Note: the PDK is modified. The flow below ran on ASAP7 with modified .lib files, in which the cells' delays, pin capacitances and power were randomly rescaled. The results are therefore not those of the original ASAP7. The other PDK files (.lef, .gds, wire RC) are unchanged.

### config.mk
export PLATFORM = asap7
export DESIGN_NAME = spi_master_flat
export DESIGN_NICKNAME = d
export VERILOG_FILES = /design/src/rtl/spi_master_pkg.sv /design/src/rtl/spi_master_if.sv /design/src/rtl/spi_master_clk_div.sv /design/src/rtl/spi_master.sv /design/src/flat_wrapper.sv
export SDC_FILE = /design/constraint.sdc
export NUM_CORES = 1
export LEC_CHECK = 0
export BUFFER_PORTS_ARGS = -buffer_cell BUFx2_ASAP7_75t_R
export CORE_MARGIN = 1
export CORE_UTILIZATION = 51
export CORNER = TC
export CTS_CLUSTER_DIAMETER = 20
export DETAILED_ROUTE_END_ITERATION = 10
export PLACE_DENSITY = 0.74
export RECOVER_POWER = 50
export REMOVE_ABC_BUFFERS = 1
export SETUP_SLACK_MARGIN = 20.0
export SLEW_MARGIN = 20
export SYNTH_ARGS = -nofsm -noshare
export SYNTH_HDL_FRONTEND = slang
export SYNTH_SLANG_ARGS = --single-unit
export TC_NLDM_LIB_FILES = /design/modified/asap7sc7p5t_AO_RVT_TT_nldm_211120.lib /design/modified/asap7sc7p5t_INVBUF_RVT_TT_nldm_220122.lib /design/modified/asap7sc7p5t_OA_RVT_TT_nldm_211120.lib /design/modified/asap7sc7p5t_SIMPLE_RVT_TT_nldm_211120.lib /design/modified/asap7sc7p5t_SEQ_RVT_TT_nldm_220123.lib
### constraint.sdc
# times in ps, capacitances in fF
create_clock -name clk -period 260 [get_ports clk]
set_input_delay 0 -clock clk [delete_from_list [all_inputs] [get_ports clk]]
set_output_delay 0 -clock clk [all_outputs]
set_load 1 [all_outputs]
### src/rtl/spi_master_pkg.sv
// rtl/spi_master_pkg.sv - shared SPI state encoding and default widths
package spi_pkg;

  typedef enum logic [2:0] {
    IDLE,
    SETUP,
    HIGH,
    LOW,
    HOLD
  } spi_state_t;

  // The slave's instruction register width must agree with SPI_DATA_W_DEF
  localparam int SPI_DATA_W_DEF  = 4;
  localparam int SPI_CLK_DIV_DEF = 2;

endpackage

### src/rtl/spi_master_if.sv
// rtl/spi_master_if.sv - host handshake and SPI pin bundle for spi_master
interface spi_master_if #(
  parameter int DATA_W = spi_pkg::SPI_DATA_W_DEF
);

  logic              start;
  logic [DATA_W-1:0] tx_data;
  logic              busy;
  logic              done;
  logic [DATA_W-1:0] rx_data;
  logic              sclk;
  logic              CS;
  logic              MOSI;
  logic              MISO;

  modport master (
    input  start,
    input  tx_data,
    input  MISO,
    output busy,
    output done,
    output rx_data,
    output sclk,
    output CS,
    output MOSI
  );

  modport slave (
    output start,
    output tx_data,
    output MISO,
    input  busy,
    input  done,
    input  rx_data,
    input  sclk,
    input  CS,
    input  MOSI
  );

endinterface

### src/rtl/spi_master_clk_div.sv
// rtl/spi_master_clk_div.sv - half-period down-counter, tick when expired
module spi_clk_div #(
  parameter int CLK_DIV = spi_pkg::SPI_CLK_DIV_DEF
) (
  input  logic clk,
  input  logic rst,
  input  logic load,
  output logic tick
);

  localparam int CW = (CLK_DIV > 1) ? $clog2(CLK_DIV) : 1;

  logic [CW-1:0] r_cnt;

  always_ff @(posedge clk or posedge rst) begin
    if (rst) begin
      r_cnt <= '0;
    end else if (load) begin
      r_cnt <= CW'(CLK_DIV - 1);
    end else if (r_cnt != '0) begin
      r_cnt <= r_cnt - 1'b1;
    end
  end

  assign tick = (r_cnt == '0);

endmodule

### src/rtl/spi_master.sv
// rtl/spi_master.sv - mode-0 SPI initiator, MSB first, registered outputs
module spi_master
  import spi_pkg::*;
#(
  parameter int DATA_W  = SPI_DATA_W_DEF,
  parameter int CLK_DIV = SPI_CLK_DIV_DEF
) (
  input  logic clk,
  input  logic rst,
  spi_master_if.master bus
);

  localparam int BW = (DATA_W > 1) ? $clog2(DATA_W) : 1;

  spi_state_t r_state;
  spi_state_t w_next_state;

  logic              w_tick;
  logic              w_load;
  logic              w_accept;
  logic              w_cs_nxt;
  logic              w_sclk_nxt;
  logic              w_busy_nxt;
  logic              w_done_nxt;
  logic [DATA_W-1:0] w_tx_shift;
  logic [DATA_W-1:0] w_rx_shift;

  logic [DATA_W-1:0] r_tx_sh;
  logic [DATA_W-1:0] r_rx_sh;
  logic [BW-1:0]     r_bit_cnt;
  logic              r_cs;
  logic              r_sclk;
  logic              r_mosi;
  logic              r_busy;
  logic              r_done;
  logic [DATA_W-1:0] r_rx_data;

  // Every state change reloads the divider, so each phase lasts CLK_DIV cycles
  assign w_load     = (w_next_state != r_state);
  assign w_accept   = (r_state == IDLE) && bus.start;
  assign w_tx_shift = r_tx_sh << 1;
  assign w_rx_shift = (r_rx_sh << 1) | DATA_W'(bus.MISO);

  spi_clk_div #(
    .CLK_DIV (CLK_DIV)
  ) u_clk_div (
    .clk  (clk),
    .rst  (rst),
    .load (w_load),
    .tick (w_tick)
  );

  always_ff @(posedge clk or posedge rst) begin
    if (rst) begin
      r_state <= IDLE;
    end else begin
      r_state <= w_next_state;
    end
  end

  always_comb begin
    w_next_state = r_state;
    w_cs_nxt     = 1'b1;
    w_sclk_nxt   = 1'b0;
    w_busy_nxt   = 1'b0;
    w_done_nxt   = 1'b0;

    unique case (r_state)
      IDLE:    if (bus.start) w_next_state = SETUP;
      SETUP:   if (w_tick)    w_next_state = HIGH;
      HIGH:    if (w_tick)    w_next_state = (r_bit_cnt == '0) ? HOLD : LOW;
      LOW:     if (w_tick)    w_next_state = HIGH;
      HOLD:    if (w_tick)    w_next_state = IDLE;
      default:                w_next_state = IDLE;
    endcase

    // Pin levels follow the state being entered, keeping every output registered
    w_cs_nxt   = (w_next_state == IDLE);
    w_sclk_nxt = (w_next_state == HIGH);
    w_busy_nxt = (w_next_state != IDLE);
    w_done_nxt = (r_state == HOLD) && (w_next_state == IDLE);
  end

  always_ff @(posedge clk or posedge rst) begin
    if (rst) begin
      r_cs      <= 1'b1;
      r_sclk    <= 1'b0;
      r_mosi    <= 1'b0;
      r_busy    <= 1'b0;
      r_done    <= 1'b0;
      r_rx_data <= '0;
      r_tx_sh   <= '0;
      r_rx_sh   <= '0;
      r_bit_cnt <= '0;
    end else begin
      r_cs   <= w_cs_nxt;
      r_sclk <= w_sclk_nxt;
      r_busy <= w_busy_nxt;
      r_done <= w_done_nxt;

      if (w_accept) begin
        r_tx_sh   <= bus.tx_data;
        r_mosi    <= bus.tx_data[DATA_W-1];
        r_bit_cnt <= BW'(DATA_W - 1);
      end

      if ((r_state == HIGH) && w_tick) begin
        r_rx_sh <= w_rx_shift;
      end

      if ((r_state == HIGH) && (w_next_state == LOW)) begin
        r_tx_sh   <= w_tx_shift;
        r_mosi    <= w_tx_shift[DATA_W-1];
        r_bit_cnt <= r_bit_cnt - 1'b1;
      end

      if (w_done_nxt) begin
        r_rx_data <= r_rx_sh;
      end
    end
  end

  assign bus.CS      = r_cs;
  assign bus.sclk    = r_sclk;
  assign bus.MOSI    = r_mosi;
  assign bus.busy    = r_busy;
  assign bus.done    = r_done;
  assign bus.rx_data = r_rx_data;

endmodule

### src/flat_wrapper.sv
// flat-port wrapper written by rule: the top's interface ports become plain ports
module spi_master_flat import spi_pkg::*;
#(
  parameter int DATA_W  = SPI_DATA_W_DEF,
  parameter int CLK_DIV = SPI_CLK_DIV_DEF
)
  (clk, rst, bus_start, bus_tx_data, bus_MISO, bus_busy, bus_done, bus_rx_data, bus_sclk, bus_CS, bus_MOSI);
  spi_master_if #(.DATA_W(DATA_W)) bus_i ();
  input  logic clk;
  input  logic rst;
  input wire logic [$bits(bus_i.start)-1:0] bus_start;
  input wire logic [$bits(bus_i.tx_data)-1:0] bus_tx_data;
  input wire logic [$bits(bus_i.MISO)-1:0] bus_MISO;
  output wire logic [$bits(bus_i.busy)-1:0] bus_busy;
  output wire logic [$bits(bus_i.done)-1:0] bus_done;
  output wire logic [$bits(bus_i.rx_data)-1:0] bus_rx_data;
  output wire logic [$bits(bus_i.sclk)-1:0] bus_sclk;
  output wire logic [$bits(bus_i.CS)-1:0] bus_CS;
  output wire logic [$bits(bus_i.MOSI)-1:0] bus_MOSI;
  assign bus_i.start = bus_start;
  assign bus_i.tx_data = bus_tx_data;
  assign bus_i.MISO = bus_MISO;
  assign bus_busy = bus_i.busy;
  assign bus_done = bus_i.done;
  assign bus_rx_data = bus_i.rx_data;
  assign bus_sclk = bus_i.sclk;
  assign bus_CS = bus_i.CS;
  assign bus_MOSI = bus_i.MOSI;
  spi_master #(.DATA_W(DATA_W), .CLK_DIV(CLK_DIV)) u_core (.clk(clk), .rst(rst), .bus(bus_i));
endmodule
### asap7_excerpts/config.mk
# Some lines of asap7/config.mk
# A value set with ?= is a default, which the design's own settings replace.
export DONT_USE_CELLS          = *x1p*_ASAP7* *xp*_ASAP7*
export DONT_USE_CELLS          += SDF* ICG*
export IO_PLACER_H             ?= M4
export IO_PLACER_V             ?= M5
export PLACE_DENSITY ?= 0.60
export MIN_ROUTING_LAYER       ?= M2
export MIN_CLK_ROUTING_LAYER   ?= M4
export MAX_ROUTING_LAYER       ?= M7
### asap7_excerpts/tech.lef
# Some lines of asap7/lef/asap7_tech_1x_201209.lef
LAYER M1
  TYPE ROUTING ;
  DIRECTION VERTICAL ;
  PITCH 0.036 ;
  WIDTH 0.018 ;
END M1
LAYER M2
  TYPE ROUTING ;
  DIRECTION HORIZONTAL ;
  WIDTH 0.018 ;
  PITCH 0.045 0.036 ;
END M2
LAYER M3
  TYPE ROUTING ;
  DIRECTION VERTICAL ;
  PITCH 0.036 ;
  WIDTH 0.018 ;
END M3
LAYER M4
  TYPE ROUTING ;
  DIRECTION HORIZONTAL ;
  PITCH 0.048 ;
  WIDTH 0.024 ;
END M4
LAYER M5
  TYPE ROUTING ;
  DIRECTION VERTICAL ;
  PITCH 0.048 ;
  WIDTH 0.024 ;
END M5
LAYER M6
  TYPE ROUTING ;
  DIRECTION HORIZONTAL ;
  PITCH 0.064 ;
  WIDTH 0.032 ;
END M6
LAYER M7
  TYPE ROUTING ;
  DIRECTION VERTICAL ;
  PITCH 0.064 ;
  WIDTH 0.032 ;
  TYPE ROUTING ;
  DIRECTION VERTICAL ;
END M7
# Some lines of asap7/lef/asap7sc7p5t_28_R_1x_220121a.lef
SITE asap7sc7p5t
  CLASS CORE ;
  SIZE 0.054 BY 0.270 ;
END asap7sc7p5t
### asap7_excerpts/setRC.tcl
# Some lines of asap7/setRC.tcl
# kohm/um and fF/um, for estimates until the routed wires are extracted.
set_layer_rc -layer M2 -resistance 4.62311E-02 -capacitance 1.84542E-01
set_layer_rc -layer M3 -resistance 3.63251E-02 -capacitance 1.53955E-01
set_layer_rc -layer M4 -resistance 2.03083E-02 -capacitance 1.89434E-01
set_layer_rc -layer M5 -resistance 1.93005E-02 -capacitance 1.71593E-01
set_layer_rc -layer M6 -resistance 1.18619E-02 -capacitance 1.76146E-01
set_layer_rc -layer M7 -resistance 1.25311E-02 -capacitance 1.47030E-01
set_wire_rc -signal -resistance 3.23151E-02 -capacitance 1.73323E-01
set_wire_rc -clock -resistance 5.13971E-02 -capacitance 1.44549E-01
### asap7_excerpts/modified/cells.lib
/* Modified .lib (not the original ASAP7 values) */
/* An excerpt, not the whole library; the values are the modified ones that the flow read. Cells:
   for some kinds of gate, the type with the most total area after synthesis (run 1). Some cells of
   the worst setup path after synthesis (run 1) are included. Delay tables are given for some arcs
   of that path, cut to the rows and columns near its slews and loads. Of an arc's conditions, only
   those that set its delay on the path are kept. Further tables are examples, with their first few
   index points only. Units and nominal conditions, the same in each file, are given once.
   Everything else is left out. */
/* /design/modified/asap7sc7p5t_AO_RVT_TT_nldm_211120.lib (modified) */
library (asap7sc7p5t_AO_RVT_TT_nldm_211120) {
  delay_model : table_lookup;
  capacitive_load_unit (1,ff);
  leakage_power_unit : "1pW";
  time_unit : "1ps";
  voltage_unit : "1V";
  input_threshold_pct_fall : 50;
  input_threshold_pct_rise : 50;
  nom_voltage : 0.7;
  output_threshold_pct_fall : 50;
  output_threshold_pct_rise : 50;
  slew_lower_threshold_pct_fall : 10;
  slew_lower_threshold_pct_rise : 10;
  slew_upper_threshold_pct_fall : 90;
  slew_upper_threshold_pct_rise : 90;
  lu_table_template (delay_template_7x7_x1) {
    variable_1 : input_net_transition;
    variable_2 : total_output_net_capacitance;
  }
  cell (AOI21x1_ASAP7_75t_R) {
    area : 0.11664;
    leakage_power () {
      value : 180.282;
    }
    pin (Y) {
      direction : output;
      function : "(!A1 * !B) + (!A2 * !B)";
      timing () {
        related_pin : "A1";
        timing_sense : negative_unate;
        timing_type : combinational;
        cell_rise (delay_template_7x7_x1) {
          index_1 ("5, 10, 20");
          index_2 ("0.36, 0.72, 1.44");
          values ( \
            "6.99039, 8.29768, 10.8096", \
            "8.0574, 9.35229, 11.8793", \
            "9.64945, 11.2083, 14.0164" \
          );
        }
      }
    }
    pin (A1) {
      direction : input;
      capacitance : 1.17927;
    }
    pin (A2) {
      direction : input;
      capacitance : 1.02109;
    }
    pin (B) {
      direction : input;
      capacitance : 1.20243;
    }
  }
}
/* /design/modified/asap7sc7p5t_INVBUF_RVT_TT_nldm_220122.lib (modified) */
library (asap7sc7p5t_INVBUF_RVT_TT_nldm_211120) {
  lu_table_template (delay_template_7x7_x1) {
    variable_1 : input_net_transition;
    variable_2 : total_output_net_capacitance;
  }
  power_lut_template (power_template_7x7_x1) {
    variable_1 : input_transition_time;
    variable_2 : total_output_net_capacitance;
  }
  cell (BUFx6f_ASAP7_75t_R) {
    area : 0.1458;
    leakage_power () {
      value : 572.981;
    }
    pin (Y) {
      direction : output;
      function : "A";
      timing () {
        related_pin : "A";
        timing_sense : positive_unate;
        timing_type : combinational;
        cell_fall (delay_template_7x7_x1) {
          index_1 ("5, 10, 20, 40, 80");
          index_2 ("2.88, 5.76, 11.52");
          values ( \
            "17.4414, 19.9147, 24.0505", \
            "19.4544, 21.9298, 26.074", \
            "23.3864, 25.8268, 29.9714", \
            "30.0011, 32.5625, 36.8511", \
            "39.1364, 41.9246, 46.3922" \
          );
        }
      }
    }
    pin (A) {
      direction : input;
      capacitance : 1.1307;
    }
  }
  cell (INVx1_ASAP7_75t_R) {
    area : 0.04374;
    leakage_power () {
      value : 60.879;
    }
    pin (Y) {
      direction : output;
      function : "!A";
      timing () {
        related_pin : "A";
        timing_sense : negative_unate;
        timing_type : combinational;
        cell_rise (delay_template_7x7_x1) {
          index_1 ("5, 10");
          index_2 ("0.72, 1.44");
          values ( \
            "7.59787, 10.8254", \
            "9.5693, 12.7775" \
          );
        }
      }
      internal_power () {
        related_pin : "A";
        rise_power (power_template_7x7_x1) {
          index_1 ("5, 10, 20");
          index_2 ("0.72, 1.44, 2.88");
          values ( \
            "0.0826717, 0.0848348, 0.0862961", \
            "0.0790412, 0.0810818, 0.0817068", \
            "0.0777682, 0.0790582, 0.0816224" \
          );
        }
      }
    }
    pin (A) {
      direction : input;
      capacitance : 0.657124;
    }
  }
}
/* /design/modified/asap7sc7p5t_OA_RVT_TT_nldm_211120.lib (modified) */
library (asap7sc7p5t_OA_RVT_TT_nldm_211120) {
  lu_table_template (delay_template_7x7_x1) {
    variable_1 : input_net_transition;
    variable_2 : total_output_net_capacitance;
  }
  power_lut_template (power_template_7x7_x1) {
    variable_1 : input_transition_time;
    variable_2 : total_output_net_capacitance;
  }
  cell (OA211x2_ASAP7_75t_R) {
    area : 0.11664;
    pin (Y) {
      direction : output;
      function : "(A1 * B * C) + (A2 * B * C)";
      timing () {
        related_pin : "C";
        timing_sense : positive_unate;
        timing_type : combinational;
        when : "(A1 * A2 * B)";
        cell_fall (delay_template_7x7_x1) {
          index_1 ("10, 20, 40");
          index_2 ("1.44, 2.88");
          values ( \
            "37.4885, 41.4446", \
            "40.8409, 44.7928", \
            "48.2808, 52.2268" \
          );
        }
      }
    }
    pin (A1) {
      direction : input;
      capacitance : 0.429521;
    }
    pin (A2) {
      direction : input;
      capacitance : 0.454879;
    }
    pin (B) {
      direction : input;
      capacitance : 0.346555;
    }
    pin (C) {
      direction : input;
      capacitance : 0.35592;
    }
  }
  cell (OA21x2_ASAP7_75t_R) {
    area : 0.10206;
    leakage_power () {
      value : 343.196;
    }
    pin (Y) {
      direction : output;
      function : "(A1 * B) + (A2 * B)";
      internal_power () {
        related_pin : "B";
        when : "(!A1 * A2)";
        rise_power (power_template_7x7_x1) {
          index_1 ("5, 10, 20");
          index_2 ("1.44, 2.88, 5.76");
          values ( \
            "0.0892486, 0.0935615, 0.0979373", \
            "0.087346, 0.0915288, 0.0960164", \
            "0.0851958, 0.0871322, 0.0920062" \
          );
        }
      }
    }
    pin (A1) {
      direction : input;
      capacitance : 0.488122;
    }
    pin (A2) {
      direction : input;
      capacitance : 0.514704;
    }
    pin (B) {
      direction : input;
      capacitance : 0.503936;
    }
  }
}
/* /design/modified/asap7sc7p5t_SIMPLE_RVT_TT_nldm_211120.lib (modified) */
library (asap7sc7p5t_SIMPLE_RVT_TT_nldm_211120) {
  lu_table_template (delay_template_7x7_x1) {
    variable_1 : input_net_transition;
    variable_2 : total_output_net_capacitance;
  }
  cell (AND4x1_ASAP7_75t_R) {
    area : 0.10206;
    leakage_power () {
      value : 190.705;
    }
    pin (Y) {
      direction : output;
      function : "(A * B * C * D)";
    }
    pin (A) {
      direction : input;
      capacitance : 0.689759;
    }
    pin (B) {
      direction : input;
      capacitance : 0.640924;
    }
    pin (C) {
      direction : input;
      capacitance : 0.637193;
    }
    pin (D) {
      direction : input;
      capacitance : 0.658624;
    }
  }
  cell (AND5x2_ASAP7_75t_R) {
    area : 0.2916;
    pin (Y) {
      direction : output;
      function : "(A * B * C * D * E)";
      timing () {
        related_pin : "E";
        timing_sense : positive_unate;
        timing_type : combinational;
        cell_rise (delay_template_7x7_x1) {
          index_1 ("20, 40");
          index_2 ("5.76, 11.52");
          values ( \
            "56.9255, 71.1012", \
            "60.1913, 74.3584" \
          );
        }
      }
    }
    pin (A) {
      direction : input;
      capacitance : 1.157;
    }
    pin (B) {
      direction : input;
      capacitance : 1.10081;
    }
    pin (C) {
      direction : input;
      capacitance : 1.13427;
    }
    pin (D) {
      direction : input;
      capacitance : 1.09924;
    }
    pin (E) {
      direction : input;
      capacitance : 1.08452;
    }
  }
  cell (NAND2x1_ASAP7_75t_R) {
    area : 0.08748;
    leakage_power () {
      value : 119.519;
    }
    pin (Y) {
      direction : output;
      function : "(!A) + (!B)";
    }
    pin (A) {
      direction : input;
      capacitance : 1.109;
    }
    pin (B) {
      direction : input;
      capacitance : 1.10917;
    }
  }
  cell (NAND2x2_ASAP7_75t_R) {
    area : 0.1458;
    pin (Y) {
      direction : output;
      function : "(!A) + (!B)";
      timing () {
        related_pin : "B";
        timing_sense : negative_unate;
        timing_type : combinational;
        cell_rise (delay_template_7x7_x1) {
          index_1 ("10, 20");
          index_2 ("1.44, 2.88");
          values ( \
            "11.1186, 14.4134", \
            "14.5269, 18.2728" \
          );
        }
      }
    }
    pin (A) {
      direction : input;
      capacitance : 2.1527;
    }
    pin (B) {
      direction : input;
      capacitance : 2.28426;
    }
  }
  cell (NOR2x1_ASAP7_75t_R) {
    area : 0.08748;
    leakage_power () {
      value : 77.139;
    }
    pin (Y) {
      direction : output;
      function : "(!A * !B)";
    }
    pin (A) {
      direction : input;
      capacitance : 1.34182;
    }
    pin (B) {
      direction : input;
      capacitance : 1.36302;
    }
  }
  cell (NOR2x2_ASAP7_75t_R) {
    area : 0.1458;
    pin (Y) {
      direction : output;
      function : "(!A * !B)";
      timing () {
        related_pin : "B";
        timing_sense : negative_unate;
        timing_type : combinational;
        cell_fall (delay_template_7x7_x1) {
          index_1 ("20, 40");
          index_2 ("2.88, 5.76");
          values ( \
            "16.1406, 21.6179", \
            "21.3208, 28.4502" \
          );
        }
      }
    }
    pin (A) {
      direction : input;
      capacitance : 2.58726;
    }
    pin (B) {
      direction : input;
      capacitance : 2.74811;
    }
  }
  cell (OR2x2_ASAP7_75t_R) {
    area : 0.08748;
    leakage_power () {
      value : 163.703;
    }
    pin (Y) {
      direction : output;
      function : "(A) + (B)";
      timing () {
        related_pin : "A";
        timing_sense : positive_unate;
        timing_type : combinational;
        cell_rise (delay_template_7x7_x1) {
          index_1 ("5, 10, 20");
          index_2 ("1.44, 2.88, 5.76");
          values ( \
            "21.6805, 25.6338, 32.7057", \
            "23.7478, 27.7197, 34.7949", \
            "27.6936, 31.6143, 38.6866" \
          );
        }
      }
    }
    pin (A) {
      direction : input;
      capacitance : 0.435777;
    }
    pin (B) {
      direction : input;
      capacitance : 0.447857;
    }
  }
  cell (TIEHIx1_ASAP7_75t_R) {
    area : 0.04374;
    leakage_power () {
      value : 1.56953;
    }
    pin (H) {
      direction : output;
      function : "1";
    }
  }
}
/* /design/modified/asap7sc7p5t_SEQ_RVT_TT_nldm_220123.lib (modified) */
library (asap7sc7p5t_SEQ_RVT_TT_nldm_220123) {
  lu_table_template (delay_template_7x7) {
    variable_1 : input_net_transition;
    variable_2 : total_output_net_capacitance;
  }
  power_lut_template (passive_power_template_7x1) {
    variable_1 : input_transition_time;
  }
  cell (DFFASRHQNx1_ASAP7_75t_R) {
    area : 0.37908;
    leakage_power () {
      value : 343.38;
    }
    pin (QN) {
      direction : output;
      function : "IQN";
      timing () {
        related_pin : "CLK";
        timing_sense : non_unate;
        timing_type : rising_edge;
        cell_fall (delay_template_7x7) {
          index_1 ("5, 10, 20");
          index_2 ("0.72, 1.44");
          values ( \
            "45.5152, 50.5757", \
            "47.0042, 52.0764", \
            "49.9251, 54.9987" \
          );
        }
      }
    }
    pin (CLK) {
      direction : input;
      capacitance : 0.416609;
      internal_power () {
        when : "(!D * !RESETN * !SETN * !QN)";
        rise_power (passive_power_template_7x1) {
          index_1 ("5, 10, 20");
          values ( \
            "0.208271, 0.206004, 0.202198" \
          );
        }
      }
    }
    pin (D) {
      direction : input;
      capacitance : 0.505511;
    }
    pin (RESETN) {
      direction : input;
      capacitance : 0.665811;
    }
    pin (SETN) {
      direction : input;
      capacitance : 0.971505;
    }
    ff (IQN,IQNN) {
      clear : "!SETN";
      clocked_on : "CLK";
      next_state : "!D";
      preset : "!RESETN";
    }
  }
}
(results with the modified .lib)
======== Word-level counts from Yosys, hierarchy flattened ========
Index checks and enable logic that the tools add are counted.
word-level totals
  register bits ........................... 22
  bits in latches ......................... 0
  memory bits (writable) .................. 0
  ROM bits ................................ 0
  input bits .............................. 8
  output and inout port bits .............. 9
  memories kept ........................... 0
operators by class
  add/sub/neg operators ................... 2
  $mul .................................... 0
  divide/modulo/power cells ............... 0
  magnitude comparators ................... 0
  equality and inequality tests ........... 7
  shifts and indexed selects .............. 0
  mux-type cells .......................... 14
  bitwise logic cells ..................... 2
  reduce and logical (&&, ||, !) cells .... 10
operator list
  operator                                                                number
  3-bit two-way mux                                                       7
  3-bit by 2-bit equality test with 1-bit output (second input constant)  4
  3-bit one-hot mux with 4 select lines                                   1
  3-bit logical NOT                                                       2
  1-bit logical AND                                                       4
  1-bit two-way mux                                                       4
  2-bit two-way mux                                                       2
  4-bit by 1-bit OR with 4-bit output                                     1
  3-bit by 1-bit equality test with 1-bit output (second input constant)  1
  3-bit equality test (second input constant)                             1
  3-bit inequality test                                                   1
  3-bit nonzero test                                                      1
  2-bit logical NOT                                                       1
  2-bit nonzero test                                                      1
  2-bit OR reduction                                                      1
  2-bit by 1-bit subtractor with 2-bit output (second input constant)     1
  1-bit inverter                                                          1
  1-bit subtractor (second input constant)                                1

======== Logic depth before layout (Yosys ltp) ========
Gate-level depths: netlist (run 1).
  word-level depth ........................ 7
  gate-level depth with buffers ........... 6

======== Hierarchy ========
From an unflattened synthesis (run 1), not the netlist that was laid out.
second synthesis, totals
  cell total of the unflattened synthesis .. 117
  area, all modules ....................... 17.277 µm²
modules (own cells, without submodules)
  module       instances  cells an instance  area an instance (µm²)
  spi_master   1          114                16.782
  spi_clk_div  1          3                  0.496

======== Least setup slack after synthesis (run 1) ========
Ideal clock, no wire load.
  path kind ............................... flip-flop to flip-flop
  from .................................... reg u_core.r_bit_cnt[0]
  to ...................................... reg u_core.r_sclk, in the netlist u_core.bus.sclk
  library setup time ...................... 6.6 ps
  data arrival time ....................... 229.0 ps
  data required time ...................... 253.4 ps
  setup slack ............................. 24.4 ps
  stages on the path, launching flop included .. 7
  buffers on the path ..................... 2
  path through ............................ DFFASRHQNx1 -> BUFx6f -> NAND2x2 -> AND5x2 -> NOR2x2 -> OA211x2 -> BUFx6f
between the ends
  longest elaborated chain between the ends .. 5
ends and longest elaborated chain
  item                                            line               text
  start: declaration                              spi_master.sv:30   logic [BW-1:0] r_bit_cnt;
  start signal: assignment                        spi_master.sv:104  r_bit_cnt <= BW'(DATA_W - 1);
  start signal: assignment                        spi_master.sv:114  r_bit_cnt <= r_bit_cnt - 1'b1;
  2-bit logical NOT                               spi_master.sv:71   HIGH: if (w_tick) w_next_state = (r_bit_cnt == '0) ? HOLD : LOW;
  3-bit two-way mux (2 in series)                 spi_master.sv:71
  3-bit one-hot mux with 4 select lines           spi_master.sv:68   unique case (r_state)
  3-bit by 2-bit equality test with 1-bit output  spi_master.sv:79   w_sclk_nxt = (w_next_state == HIGH);
  named net u_core.w_sclk_nxt                     spi_master.sv:22   logic w_sclk_nxt;
  end signal: assignment                          spi_master.sv:97   r_sclk <= w_sclk_nxt;
  end: declaration                                spi_master.sv:32   logic r_sclk;
The timed path passes the listed nets, and every way through them passes these cells.
A chain may end at the register's enable or synchronous reset.

======== Final worst setup path (run 1) ========
  from .................................... reg u_core.r_state[2]
  to ...................................... reg u_core.r_sclk, in the netlist u_core.bus.sclk
between the ends
  longest elaborated chain between the ends .. 4
  elaborated cells between the ends (all ways) .. 12
  classes of those cells .................. eq/ne: 5; mux: 5; reduce/logical: 2
ends and longest elaborated chain
  item                                                                                                              line              text
  start: declaration                                                                                                spi_master.sv:15  spi_state_t r_state;
  start signal: assignment                                                                                          spi_master.sv:57  r_state <= w_next_state;
  3-bit by 1-bit equality test with 1-bit output or 3-bit by 2-bit equality test with 1-bit output (tied branches)  spi_master.sv:68
  2-bit OR reduction (no source line)                                                                               --
  3-bit one-hot mux with 4 select lines *                                                                           spi_master.sv:68
  3-bit by 2-bit equality test with 1-bit output *                                                                  spi_master.sv:79
Mark *: on every way between the ends. The rest lies on a longest branch, timed or not.

======== Cells and area after synthesis (run 1), for the excerpt's cell types ========
instances and area
  cell type         number  total area (µm²)
  DFFASRHQNx1       22      8.340
  INVx1             17      0.744
  OA21x2            7       0.714
  NAND2x1           8       0.700
  AOI21x1           5       0.583
  AND4x1            4       0.408
  AND5x2            1       0.292
  BUFx6f            2       0.292
  NOR2x1            3       0.262
  OR2x2             3       0.262
  NAND2x2           1       0.146
  NOR2x2            1       0.146
  OA211x2           1       0.117
  TIEHIx1           1       0.044
  other types (14)  28      2.712
  total             104     15.761

======== Worst setup path after synthesis (run 1), arc by arc ========
Ideal clock, no wire load.
launch
  path kind ............................... flip-flop to flip-flop
  clock arrival at the launching flip-flop .. 0.0 ps
arcs
  cell type    timing arc  transitions  slew at the input (ps)  fanout  load capacitance (fF)  arc delay (ps)  arrival at the output (ps)
  DFFASRHQNx1  CLK->QN     rise->fall   0.0                     1       1.13                   46.9            46.9
  BUFx6f       A->Y        fall->fall   21.7                    5       6.61                   27.0            73.9
  NAND2x2      B->Y        fall->rise   13.7                    3       1.97                   13.6            87.6
  AND5x2       E->Y        rise->rise   24.5                    4       5.92                   58.0            145.6
  NOR2x2       B->Y        rise->fall   38.5                    5       3.68                   22.9            168.5
  OA211x2      C->Y        fall->fall   24.0                    1       1.13                   41.5            210.0
  BUFx6f       A->Y        fall->fall   14.1                    1       0.50                   19.0            229.0
at the end point
  data arrival time ....................... 229.0 ps
  data required time ...................... 253.4 ps
  setup slack ............................. 24.4 ps

(results with the modified .lib)
==> results.sh, run 1 <==
export IMPL_path_cells="BUFx3 -> AND5x2 -> NOR2x2 -> OA211x2"
export IMPL_cts_made_buffers=3
export IMPL_power_frac_clock_pct=8.5
export IMPL_holdWs_ps=4.02
export IMPL_path_class="reg2reg"
export IMPL_synth_largest_area_cell="DFFASRHQNx1"
export IMPL_p_leak_nw=19.0
export IMPL_p_seq_share_pct=43.6
export IMPL_syn_to_final_growth_pct=28.9
export IMPL_fmax_ghz=4.25
export IMPL_cts_buffer_depth=2
export IMPL_diodes=0
export IMPL_remaining_drc_errors=0
export IMPL_power_mw=0.375
export IMPL_finalNonFillerCells=199
export IMPL_drt_iter0_drc=18
export IMPL_r2r_end="u_core.bus.sclk"
export IMPL_placed_cells=176
export IMPL_drive_gt1_share_pct=40.9
export IMPL_p_int_mw=0.197
export IMPL_ff2ff_setup_slack_ps=25
export IMPL_status="finished, final reports clean"
export IMPL_cts_clk_slew_worst_paths_ps=37
export IMPL_crit_path_end_kind="flip-flop"
export IMPL_antenna_left=0
export IMPL_std_cell_rows=20
export IMPL_initial_core_util_pct=53.0
export IMPL_die_x_um=7.56
export IMPL_tns_ps=0
export IMPL_cts_htree_levels=1
export IMPL_yosys_warnings=1
export IMPL_io_buffer_count=16
export IMPL_firstDrtPassIters=2
export IMPL_cp_slowest_cell="DFFASRHQNx1"
export IMPL_min_period_ps=235
export IMPL_final_hold_violation_count=0
export IMPL_reg2regPathDepth=4
export IMPL_grt_max_degree=13
export IMPL_numClockSinks=22
export IMPL_root_buffer="BUFx2"
export IMPL_syn_inst=104
export IMPL_finalCritPeriodShare_pct=90.5
export IMPL_hp_class="in2reg"
export IMPL_hold_path_depth=4
export IMPL_avgSynthCellArea_um2=0.152
export IMPL_power_density_nw_per_um2=18500
export IMPL_critical_path_required_ps=312
export IMPL_min_to="u_core.r_tx_sh[0]"
export IMPL_holdCritStartpoint="bus_tx_data[0]"
export IMPL_pwr_share_comb_pct=47.9
export IMPL_m3_length_um=134
export IMPL_cp_data_arrival_time_ps=287
export IMPL_die_area_um2=57.1
export IMPL_yosys_cell_types_count=28
export IMPL_cp_max_fo=5
export IMPL_worst_pin_slew_ps=111
export IMPL_skew_ps=5.10
export IMPL_ir_drop_mv=9.51
export IMPL_layout_setup_ws_ps=24.7
export IMPL_grt_total_usage_pct=5.66
export IMPL_ys_seq_area_share_pct=52.9
export IMPL_wl_m4_um=21
export IMPL_clock_latency_ps=50
export IMPL_cpPeakStageDelay_ps=71
export IMPL_post_drt_wl_per_cell_um=1.27
export IMPL_syn_area_um2=15.8
export IMPL_cts_tree="done"
export IMPL_overflow=0
export IMPL_setup_violations_final=0
export IMPL_gp_congestion=0.490
export IMPL_core_um2=29.7
export IMPL_reg2reg_from="u_core.r_state[2]"
export IMPL_io_pins=17
export IMPL_die_h_um=7.56
export IMPL_power_switching_mw=0.178
export IMPL_grt_pass1_vias=1021
export IMPL_slew_headroom_pct=65.3
export IMPL_place_ws_ps=20.4
export IMPL_switching_share_pct=47.4
export IMPL_wl_um=252
export IMPL_maxCapViolCount=0
export IMPL_via_count=1051
export IMPL_drv_slew=0
export IMPL_synth_area_leaders="DFFASRHQNx1, INVx1, OA21x2, NAND2x1, AOI21x1"
export IMPL_synth_seq_cells=22
export IMPL_synth_top_cell_area_share_pct=52.9
export IMPL_drt_m2_wl_um=90
export IMPL_start_kind="flip-flop"
export IMPL_finalNetCount=169
export IMPL_drt_vias_per_instance=5.28
export IMPL_place_hpwl_um=184
export IMPL_rsz0062_at_grt="no"
export IMPL_grt_pass1_wl_um=427
[cells in the mapped netlist]
cell	count
DFFASRHQNx1	22
INVx1	17
NAND2x1	8
OA21x2	7
AO21x1	5
AOI21x1	5
AND2x2	4
AND4x1	4
AND3x1	3
BUFx2	3
BUFx3	3
NOR2x1	3
OR2x2	3
AO32x1	2
BUFx6f	2
AND5x2	1
BUFx4	1
BUFx4f	1
INVx2	1
NAND2x2	1
NOR2x2	1
NOR3x1	1
OA211x2	1
OA22x2	1
OAI21x1	1
OAI22x1	1
OR4x1	1
TIEHIx1	1
[flip-flops by register name, indices dropped and copies added, names as in the netlist, 2 cells and up]
register,count
u_core.r_bit_cnt,2
u_core.r_tx_sh,3
u_core.bus.rx_data,4
u_core.r_rx_sh,4
u_core.r_state,3
[cell families (layout without fill, tap and decap cells)]
group                  count (synthesis)  after routing  synth area share (%)
buffers and inverters                 28             62                  11.4
flip-flops                            22             22                  52.9
other                                  1             22                 0.278
AND/OR/NAND/NOR                       30             30                  19.6
AO/OA/AOI/OAI                         23             23                  15.8
[power groups by stage]
stage / registers (mW) / clock network, mW / logic, mW
after detailed placement: 0.175 / 0 / 0.152
after CTS: 0.167 / 0.0321 / 0.164
after global placement: 0.174 / 0 / 0.149
final: 0.163 / 0.0320 / 0.180
after floorplan: 0.173 / 0 / 0.116
after global routing: 0.167 / 0.0351 / 0.190
[worst max-delay path by stage]
stage | start | endpoint | slack (ps) | cells after the start
floorplan | u_core.r_state[0] | u_core.bus.sclk | 16 | 3
global placement | u_core.r_state[0] | u_core.bus.MOSI | 25 | 4
detailed placement | u_core.r_state[0] | u_core.bus.MOSI | 20 | 4
CTS | u_core.r_state[1] | u_core.bus.sclk | 23 | 4
global route | u_core.r_state[2] | u_core.bus.sclk | 21 | 4
finish | u_core.r_state[2] | u_core.bus.sclk | 25 | 4
[placed cells by master, fill, tap and decap left out, drive strengths merged, types with 2 or more instances in the layout]
cell and n:
INV 18, BUF 44, AND2 4, OA21 7, AO21 5, AND4 4, DFFASRHQN 22, AND3 3
TIEHI 22, AO32 2, NAND2 9, AOI21 5, OR2 3, NOR2 4
[worst max-delay path, delay by kind of cell (launching register included)]
kind	cells	cell delay, ps
AND/OR/NAND/NOR	2	84
flip-flops	1	71
buffers and inverters	1	35
AO/OA/AOI/OAI	1	44
[layer usage]
| metal | track usage [%] | up-vias | share of wire [%] |
|---|---|---|---|
| M6 | 0 | 0 | 0 |
| M4 | 2.16 | 10 | 8.3 |
| M7 | 0 | - | 0 |
| M5 | 1.76 | 0 | 2.4 |
| M1 | - | 418 | - |
| M3 | 11.9 | 45 | 53 |
| M2 | 11.8 | 578 | 36 |
[stage by stage]
step	util (%)	instance area, um2
3_3_place_gp	62.1	18.5
6_report	68.3	20.3
4_1_cts	66.5	19.8
3_5_place_dp	62.1	18.5
5_1_grt	68.3	20.3
2_1_floorplan	-	15.7
[area by class of cell]
cell class	count	area (um2)
inverter	18	0.802
sequential	22	8.34
fill	162	9.43
timing repair buffer	41	3.22
multi-input combinational	53	5.60
tap	40	1.17
tie	22	0.962
clock buffer	3	0.219
[what timing repair did]
action / in CTS / in global routing
gates resized for setup: 0 / 1
hold endpoints to repair: 17 / 0
endpoints found under the setup margin: 3 / 4
hold buffers: 12 / 0
setup buffers: 2 / 6
No activity file was read; power rests on OpenSTA's default activity.
==> run 2: changes to the inputs <==
--- a/config.mk
+++ b/config.mk
@@ -7,11 +7,11 @@
 export LEC_CHECK = 0
 export BUFFER_PORTS_ARGS = -buffer_cell BUFx2_ASAP7_75t_R
 export CORE_MARGIN = 1
-export CORE_UTILIZATION = 51
+export CORE_UTILIZATION = 56
 export CORNER = TC
 export CTS_CLUSTER_DIAMETER = 20
 export DETAILED_ROUTE_END_ITERATION = 10
-export PLACE_DENSITY = 0.74
+export PLACE_DENSITY = 0.79
 export RECOVER_POWER = 50
 export REMOVE_ABC_BUFFERS = 1
 export SETUP_SLACK_MARGIN = 20.0
(results with the modified .lib)
==> run 2 against run 1 <==
  * Die area decreased by 6.6%
  * First-iteration DRC count increased by 56%
  * Routed wire length decreased by 6.0%
  * Critical path depth unchanged
  * Hold slack got worse by 0.21 ps
  * Critical path type unchanged
  * Sequential power about the same
  * Fmax increased by 2.5%
  * Highest routed layer unchanged
  * Via count decreased by 1.3%
  * Final area decreased by 2.8%
==> results.sh, run 2 (same netlist as run 1, synthesis figures left out) <==
export IMPL_min_period_ps=230
export IMPL_overflow=0
export IMPL_power_switching_mw=0.171
export IMPL_maxCapViolCount=0
export IMPL_hold_buffers=12
export IMPL_wl_um=237
export IMPL_p_int_mw=0.190
export IMPL_status="finished, final reports clean"
export IMPL_p_seq_share_pct=44.6
export IMPL_core_um2=26.9
export IMPL_worst_pin_slew_ps=90.3
export IMPL_initial_core_util_pct=58.7
export IMPL_grt_total_usage_pct=6.37
export IMPL_critical_path_required_ps=310
export IMPL_remaining_drc_errors=0
export IMPL_wl_m4_um=15
export IMPL_switching_share_pct=47.4
export IMPL_setup_violations_final=0
export IMPL_grt_pass1_wl_um=434
export IMPL_finalNetCount=164
export IMPL_ir_drop_mv=9.53
export IMPL_cp_data_arrival_time_ps=280
export IMPL_cts_buffer_depth=2
export IMPL_ctsResizeCount=0
export IMPL_grt_max_degree=15
export IMPL_firstDrtPassIters=2
export IMPL_die_x_um=7.31
export IMPL_drive_gt1_share_pct=38.3
export IMPL_slew_headroom_pct=71.8
export IMPL_clock_latency_ps=50
export IMPL_cts_tree="done"
export IMPL_drt_iter0_drc=28
export IMPL_seqCellArea_um2=8.34
export IMPL_m3_length_um=124
export IMPL_via_count=1037
export IMPL_skew_ps=4.21
export IMPL_drt_vias_per_instance=5.40
export IMPL_multiInputGateArea_um2=5.58
export IMPL_cts_htree_levels=1
export IMPL_final_hold_violation_count=0
export IMPL_drv_slew=0
export IMPL_reg2regPathDepth=4
export IMPL_ff2ff_setup_slack_ps=30
export IMPL_power_frac_clock_pct=8.6
export IMPL_syn_to_final_growth_pct=25.3
export IMPL_die_area_um2=53.4
export IMPL_antenna_left=0
export IMPL_cts_made_buffers=3
export IMPL_r2r_end="u_core.bus.sclk"
export IMPL_tns_ps=0
export IMPL_cts_clk_slew_worst_paths_ps=35
export IMPL_io_pins=17
export IMPL_diodes=0
export IMPL_post_drt_wl_per_cell_um=1.23
export IMPL_holdWs_ps=3.80
export IMPL_io_buffer_count=16
export IMPL_p_leak_nw=18.1
export IMPL_drt_m2_wl_um=84
export IMPL_place_hpwl_um=184
export IMPL_numClockSinks=22
export IMPL_crit_path_end_kind="flip-flop"
export IMPL_cp_max_fo=5
export IMPL_root_buffer="BUFx2"
export IMPL_path_class="reg2reg"
export IMPL_grt_pass1_vias=1036
export IMPL_cts_setup_buffers=0
export IMPL_pwr_share_comb_pct=46.8
export IMPL_crit_path_end="u_core.bus.sclk"
export IMPL_start_kind="flip-flop"
export IMPL_finalCritPeriodShare_pct=88.3
export IMPL_power_density_nw_per_um2=18300
export IMPL_final_util_pct=73.5
export IMPL_std_cell_rows=19
export IMPL_layout_commonest_cell="BUFx2"
export IMPL_critPathLaunch="u_core.r_bit_cnt[1]"
export IMPL_hp_class="in2async"
export IMPL_layout_common_cells="BUFx2, DFFASRHQNx1, TIEHIx1"
export IMPL_rsz0062_at_grt="no"
export IMPL_fmax_ghz=4.35
export IMPL_die_h_um=7.31
export IMPL_n_fill_cell=139
export IMPL_gp_congestion=0.471
export IMPL_reg2reg_from="u_core.r_bit_cnt[1]"
## run 2: changes by cell type in the layout (fill, tap and decap cells not counted), sizes merged
cell  previous run  this run
BUF             44        39
## run 2: per-stage QoR
| stage | instances | area (um2) | worst slack (ps) | power, mW |
|---|---|---|---|---|
| after floorplan | 115 | 15.7 | 15.7 | 0.289 |
| after global placement | 177 | 18.7 | 36.0 | 0.328 |
| after detailed placement | 177 | 18.7 | 32.5 | 0.331 |
| after CTS | 192 | 19.8 | 30.8 | 0.362 |
| after global routing | 192 | 19.7 | 23.4 | 0.378 |
| final | 192 | 19.7 | 30.3 | 0.361 |
## run 2: critical path, cell delays in order, from the launching register on
cell	delay, ps
DFFASRHQNx1	72
NAND2x2	26
AND5x2	59
NOR2x2	25
OA211x2	46
## run 2: how the worst min path moves through the flow
stage | startpoint | end | slack, ps
3_3_place_gp | bus_tx_data[0] | u_core.r_tx_sh[0] | 25
2_1_floorplan | bus_tx_data[0] | u_core.r_tx_sh[0] | 6
5_1_grt | bus_tx_data[0] | u_core.r_tx_sh[0] | 3
4_1_cts | bus_tx_data[0] | u_core.r_tx_sh[0] | 4
6_report | rst | u_core.bus.busy | 4
3_5_place_dp | rst | u_core.bus.busy | 25
## run 2: power by group through the flow
stage	logic (mW)	registers (mW)	clock network, mW
after floorplan	0.116	0.173	0
after global placement	0.164	0.163	0
after detailed placement	0.167	0.164	0
after CTS	0.170	0.161	0.0313
after global routing	0.181	0.163	0.0339
final	0.169	0.161	0.0311
## run 2: area by class of cell
type                            count  share of cell area, %
Sequential cell                    22                   42.2
Multi-Input combinational cell     53                   28.3
Timing Repair Buffer               36                   13.8
Tap cell                           38                   5.61
Tie cell                           22                   4.87
Inverter                           18                   4.06
Clock buffer                        3                   1.11
## run 2: layer usage
metal | vias up | GRT usage, % | part of all wire, %
M4 | 11 | 1.79 | 6.3
M1 | 408 | - | -
M3 | 41 | 13.4 | 52
M6 | 0 | 0 | 0
M2 | 577 | 13.4 | 35
M5 | 0 | 2.57 | 5.5
M7 | - | 0 | 0
==> run 3: changes to the inputs <==
--- a/config.mk
+++ b/config.mk
@@ -6,7 +6,7 @@
 export NUM_CORES = 1
 export LEC_CHECK = 0
 export BUFFER_PORTS_ARGS = -buffer_cell BUFx2_ASAP7_75t_R
-export CORE_MARGIN = 1
+export CORE_MARGIN = 2.5
 export CORE_UTILIZATION = 56
 export CORNER = TC
 export CTS_CLUSTER_DIAMETER = 20
(results with the modified .lib)
==> run 3 against run 2 <==
  * Final area grew 0.22%
  * Sequential share of layout area fell by 0.094 points
  * Power about the same
  * Final cell count shrank 0.52%
  * Flip-flop and latch count unchanged
  * First-iteration DRC count stayed put
  * Hold slack worse by 0.28 ps
  * Clock skew is 0.15 ps higher
  * Sequential power barely moved
==> results.sh, run 3 (same netlist as run 1, synthesis figures left out) <==
export IMPL_final_hold_violation_count=0
export IMPL_hold_path_depth=4
export IMPL_cts_buffer_depth=2
export IMPL_pwr_share_comb_pct=46.3
export IMPL_ff2ff_setup_slack_ps=29
export IMPL_p_int_mw=0.190
export IMPL_drv_slew=0
export IMPL_via_count=1003
export IMPL_cts_clk_slew_worst_paths_ps=35
export IMPL_p_leak_nw=18.5
export IMPL_grt_pass1_vias=941
export IMPL_cts_made_buffers=3
export IMPL_start_kind="flip-flop"
export IMPL_wl_m4_um=19
export IMPL_crit_path_end_kind="flip-flop"
export IMPL_status="finished, final reports clean"
export IMPL_grt_total_usage_pct=3.08
export IMPL_finalNetCount=165
export IMPL_reg2reg_from="u_core.r_state[0]"
export IMPL_place_hpwl_um=207
export IMPL_maxCapViolCount=0
export IMPL_drt_vias_per_instance=5.25
export IMPL_antenna_left=0
export IMPL_placed_cells=174
export IMPL_cts_tree="done"
export IMPL_critPathLaunch="u_core.r_state[0]"
export IMPL_drt_m2_wl_um=102
export IMPL_p_seq_share_pct=45.2
export IMPL_slew_headroom_pct=69.8
export IMPL_setup_violations_final=0
export IMPL_holdCritStartpoint="bus_tx_data[0]"
export IMPL_drt_iter0_drc=28
export IMPL_rsz0062_at_grt="no"
export IMPL_root_buffer="BUFx2"
export IMPL_cp_max_fo=8
export IMPL_layout_common_cells="BUFx2, DFFASRHQNx1, TIEHIx1"
export IMPL_post_drt_wl_per_cell_um=1.35
export IMPL_skew_ps=4.36
export IMPL_path_class="reg2reg"
export IMPL_hp_class="in2reg"
export IMPL_power_density_nw_per_um2=18200
export IMPL_diodes=0
export IMPL_remaining_drc_errors=0
export IMPL_io_buffer_count=16
export IMPL_power_switching_mw=0.171
export IMPL_min_period_ps=231
export IMPL_firstDrtPassIters=4
export IMPL_fmax_ghz=4.32
export IMPL_grt_max_degree=13
export IMPL_cts_htree_levels=1
export IMPL_gp_congestion=0.470
export IMPL_std_cell_rows=18
export IMPL_layout_commonest_cell="BUFx2"
export IMPL_syn_to_final_growth_pct=25.5
export IMPL_initial_core_util_pct=61.9
export IMPL_drive_gt1_share_pct=39.4
export IMPL_die_area_um2=106
export IMPL_die_h_um=10.3
export IMPL_grt_pass1_wl_um=429
export IMPL_die_x_um=10.3
export IMPL_overflow=0
export IMPL_m3_length_um=121
export IMPL_critical_path_required_ps=297
export IMPL_worst_pin_slew_ps=96.5
export IMPL_finalCritPeriodShare_pct=89.0
export IMPL_ir_drop_mv=6.79
export IMPL_cp_data_arrival_time_ps=268
export IMPL_wl_um=258
export IMPL_io_pins=17
export IMPL_numClockSinks=22
export IMPL_power_frac_clock_pct=8.5
export IMPL_tns_ps=0
export IMPL_finalNonFillerCells=191
export IMPL_switching_share_pct=47.4
export IMPL_clock_latency_ps=50
export IMPL_reg2regPathDepth=5
export IMPL_core_um2=25.5
## run 3: cell types whose count changed in the layout (fill, tap and decap cells not counted), sizes merged
cell	delta
BUF	+1
## run 3: timing repair
action | CTS | global route
setup buffers | 0 | 2
endpoints found under the setup margin | 1 | 1
endpoints found under the hold margin | 16 | 0
hold buffers | 12 | 0
gates resized for setup | 1 | 0
## run 3: per-stage QoR
stage               power, mW  setup WS (ps)  area (um2)  hold WS [ps]  util [%]
floorplan               0.289           15.7        15.7          6.19         -
global route            0.380           19.7        19.8         0.125      77.7
global placement        0.326           29.2        18.5          24.7      72.7
detailed placement      0.330           25.9        18.5          25.0      72.7
CTS                     0.362           26.1        19.6          1.65      77.1
finish                  0.361           28.7        19.8          3.52      77.7
## run 3: per-layer routing
metal  share of wire (%)  global-route usage (%)
M2                    40                    6.51
M3                    47                    5.73
M4                   7.4                    1.15
M5                   5.8                    1.68
M6                     0                       0
M7                     0                       0
## run 3: power groups by stage
stage	Clock, mW	Sequential (mW)	Combinational, mW
after floorplan	0	0.173	0.116
after global placement	0	0.165	0.162
after detailed placement	0	0.166	0.164
after CTS	0.0314	0.163	0.167
after global routing	0.0347	0.166	0.179
final	0.0308	0.163	0.167
## run 3: worst paths after layout
check	end
worst max-delay path	u_core.r_rx_sh[0]
worst min-delay path	u_core.r_tx_sh[0]
worst max register to register	u_core.r_rx_sh[0]
worst min register to register	u_core.r_rx_sh[3]
max in group asynchronous	u_core.u_clk_div.r_cnt
min in group asynchronous	u_core.r_tx_sh[2]
## run 3: layout make-up
class / count / area [um2]
well taps: 36 / 1.05
fillers: 133 / 5.67
inverters: 18 / 0.802
clock buffers: 3 / 0.219
multi-input cells: 53 / 5.60
repair buffers: 37 / 2.81
tie cells: 22 / 0.962
flip-flops and latches: 22 / 8.34
## run 3: worst max-delay path: stages, from the launching register on
cell and delay [ps]:
DFFASRHQNx1 64, BUFx3 36, INVx1 12, OR4x2 64, NAND2x1 19, OA21x2 22
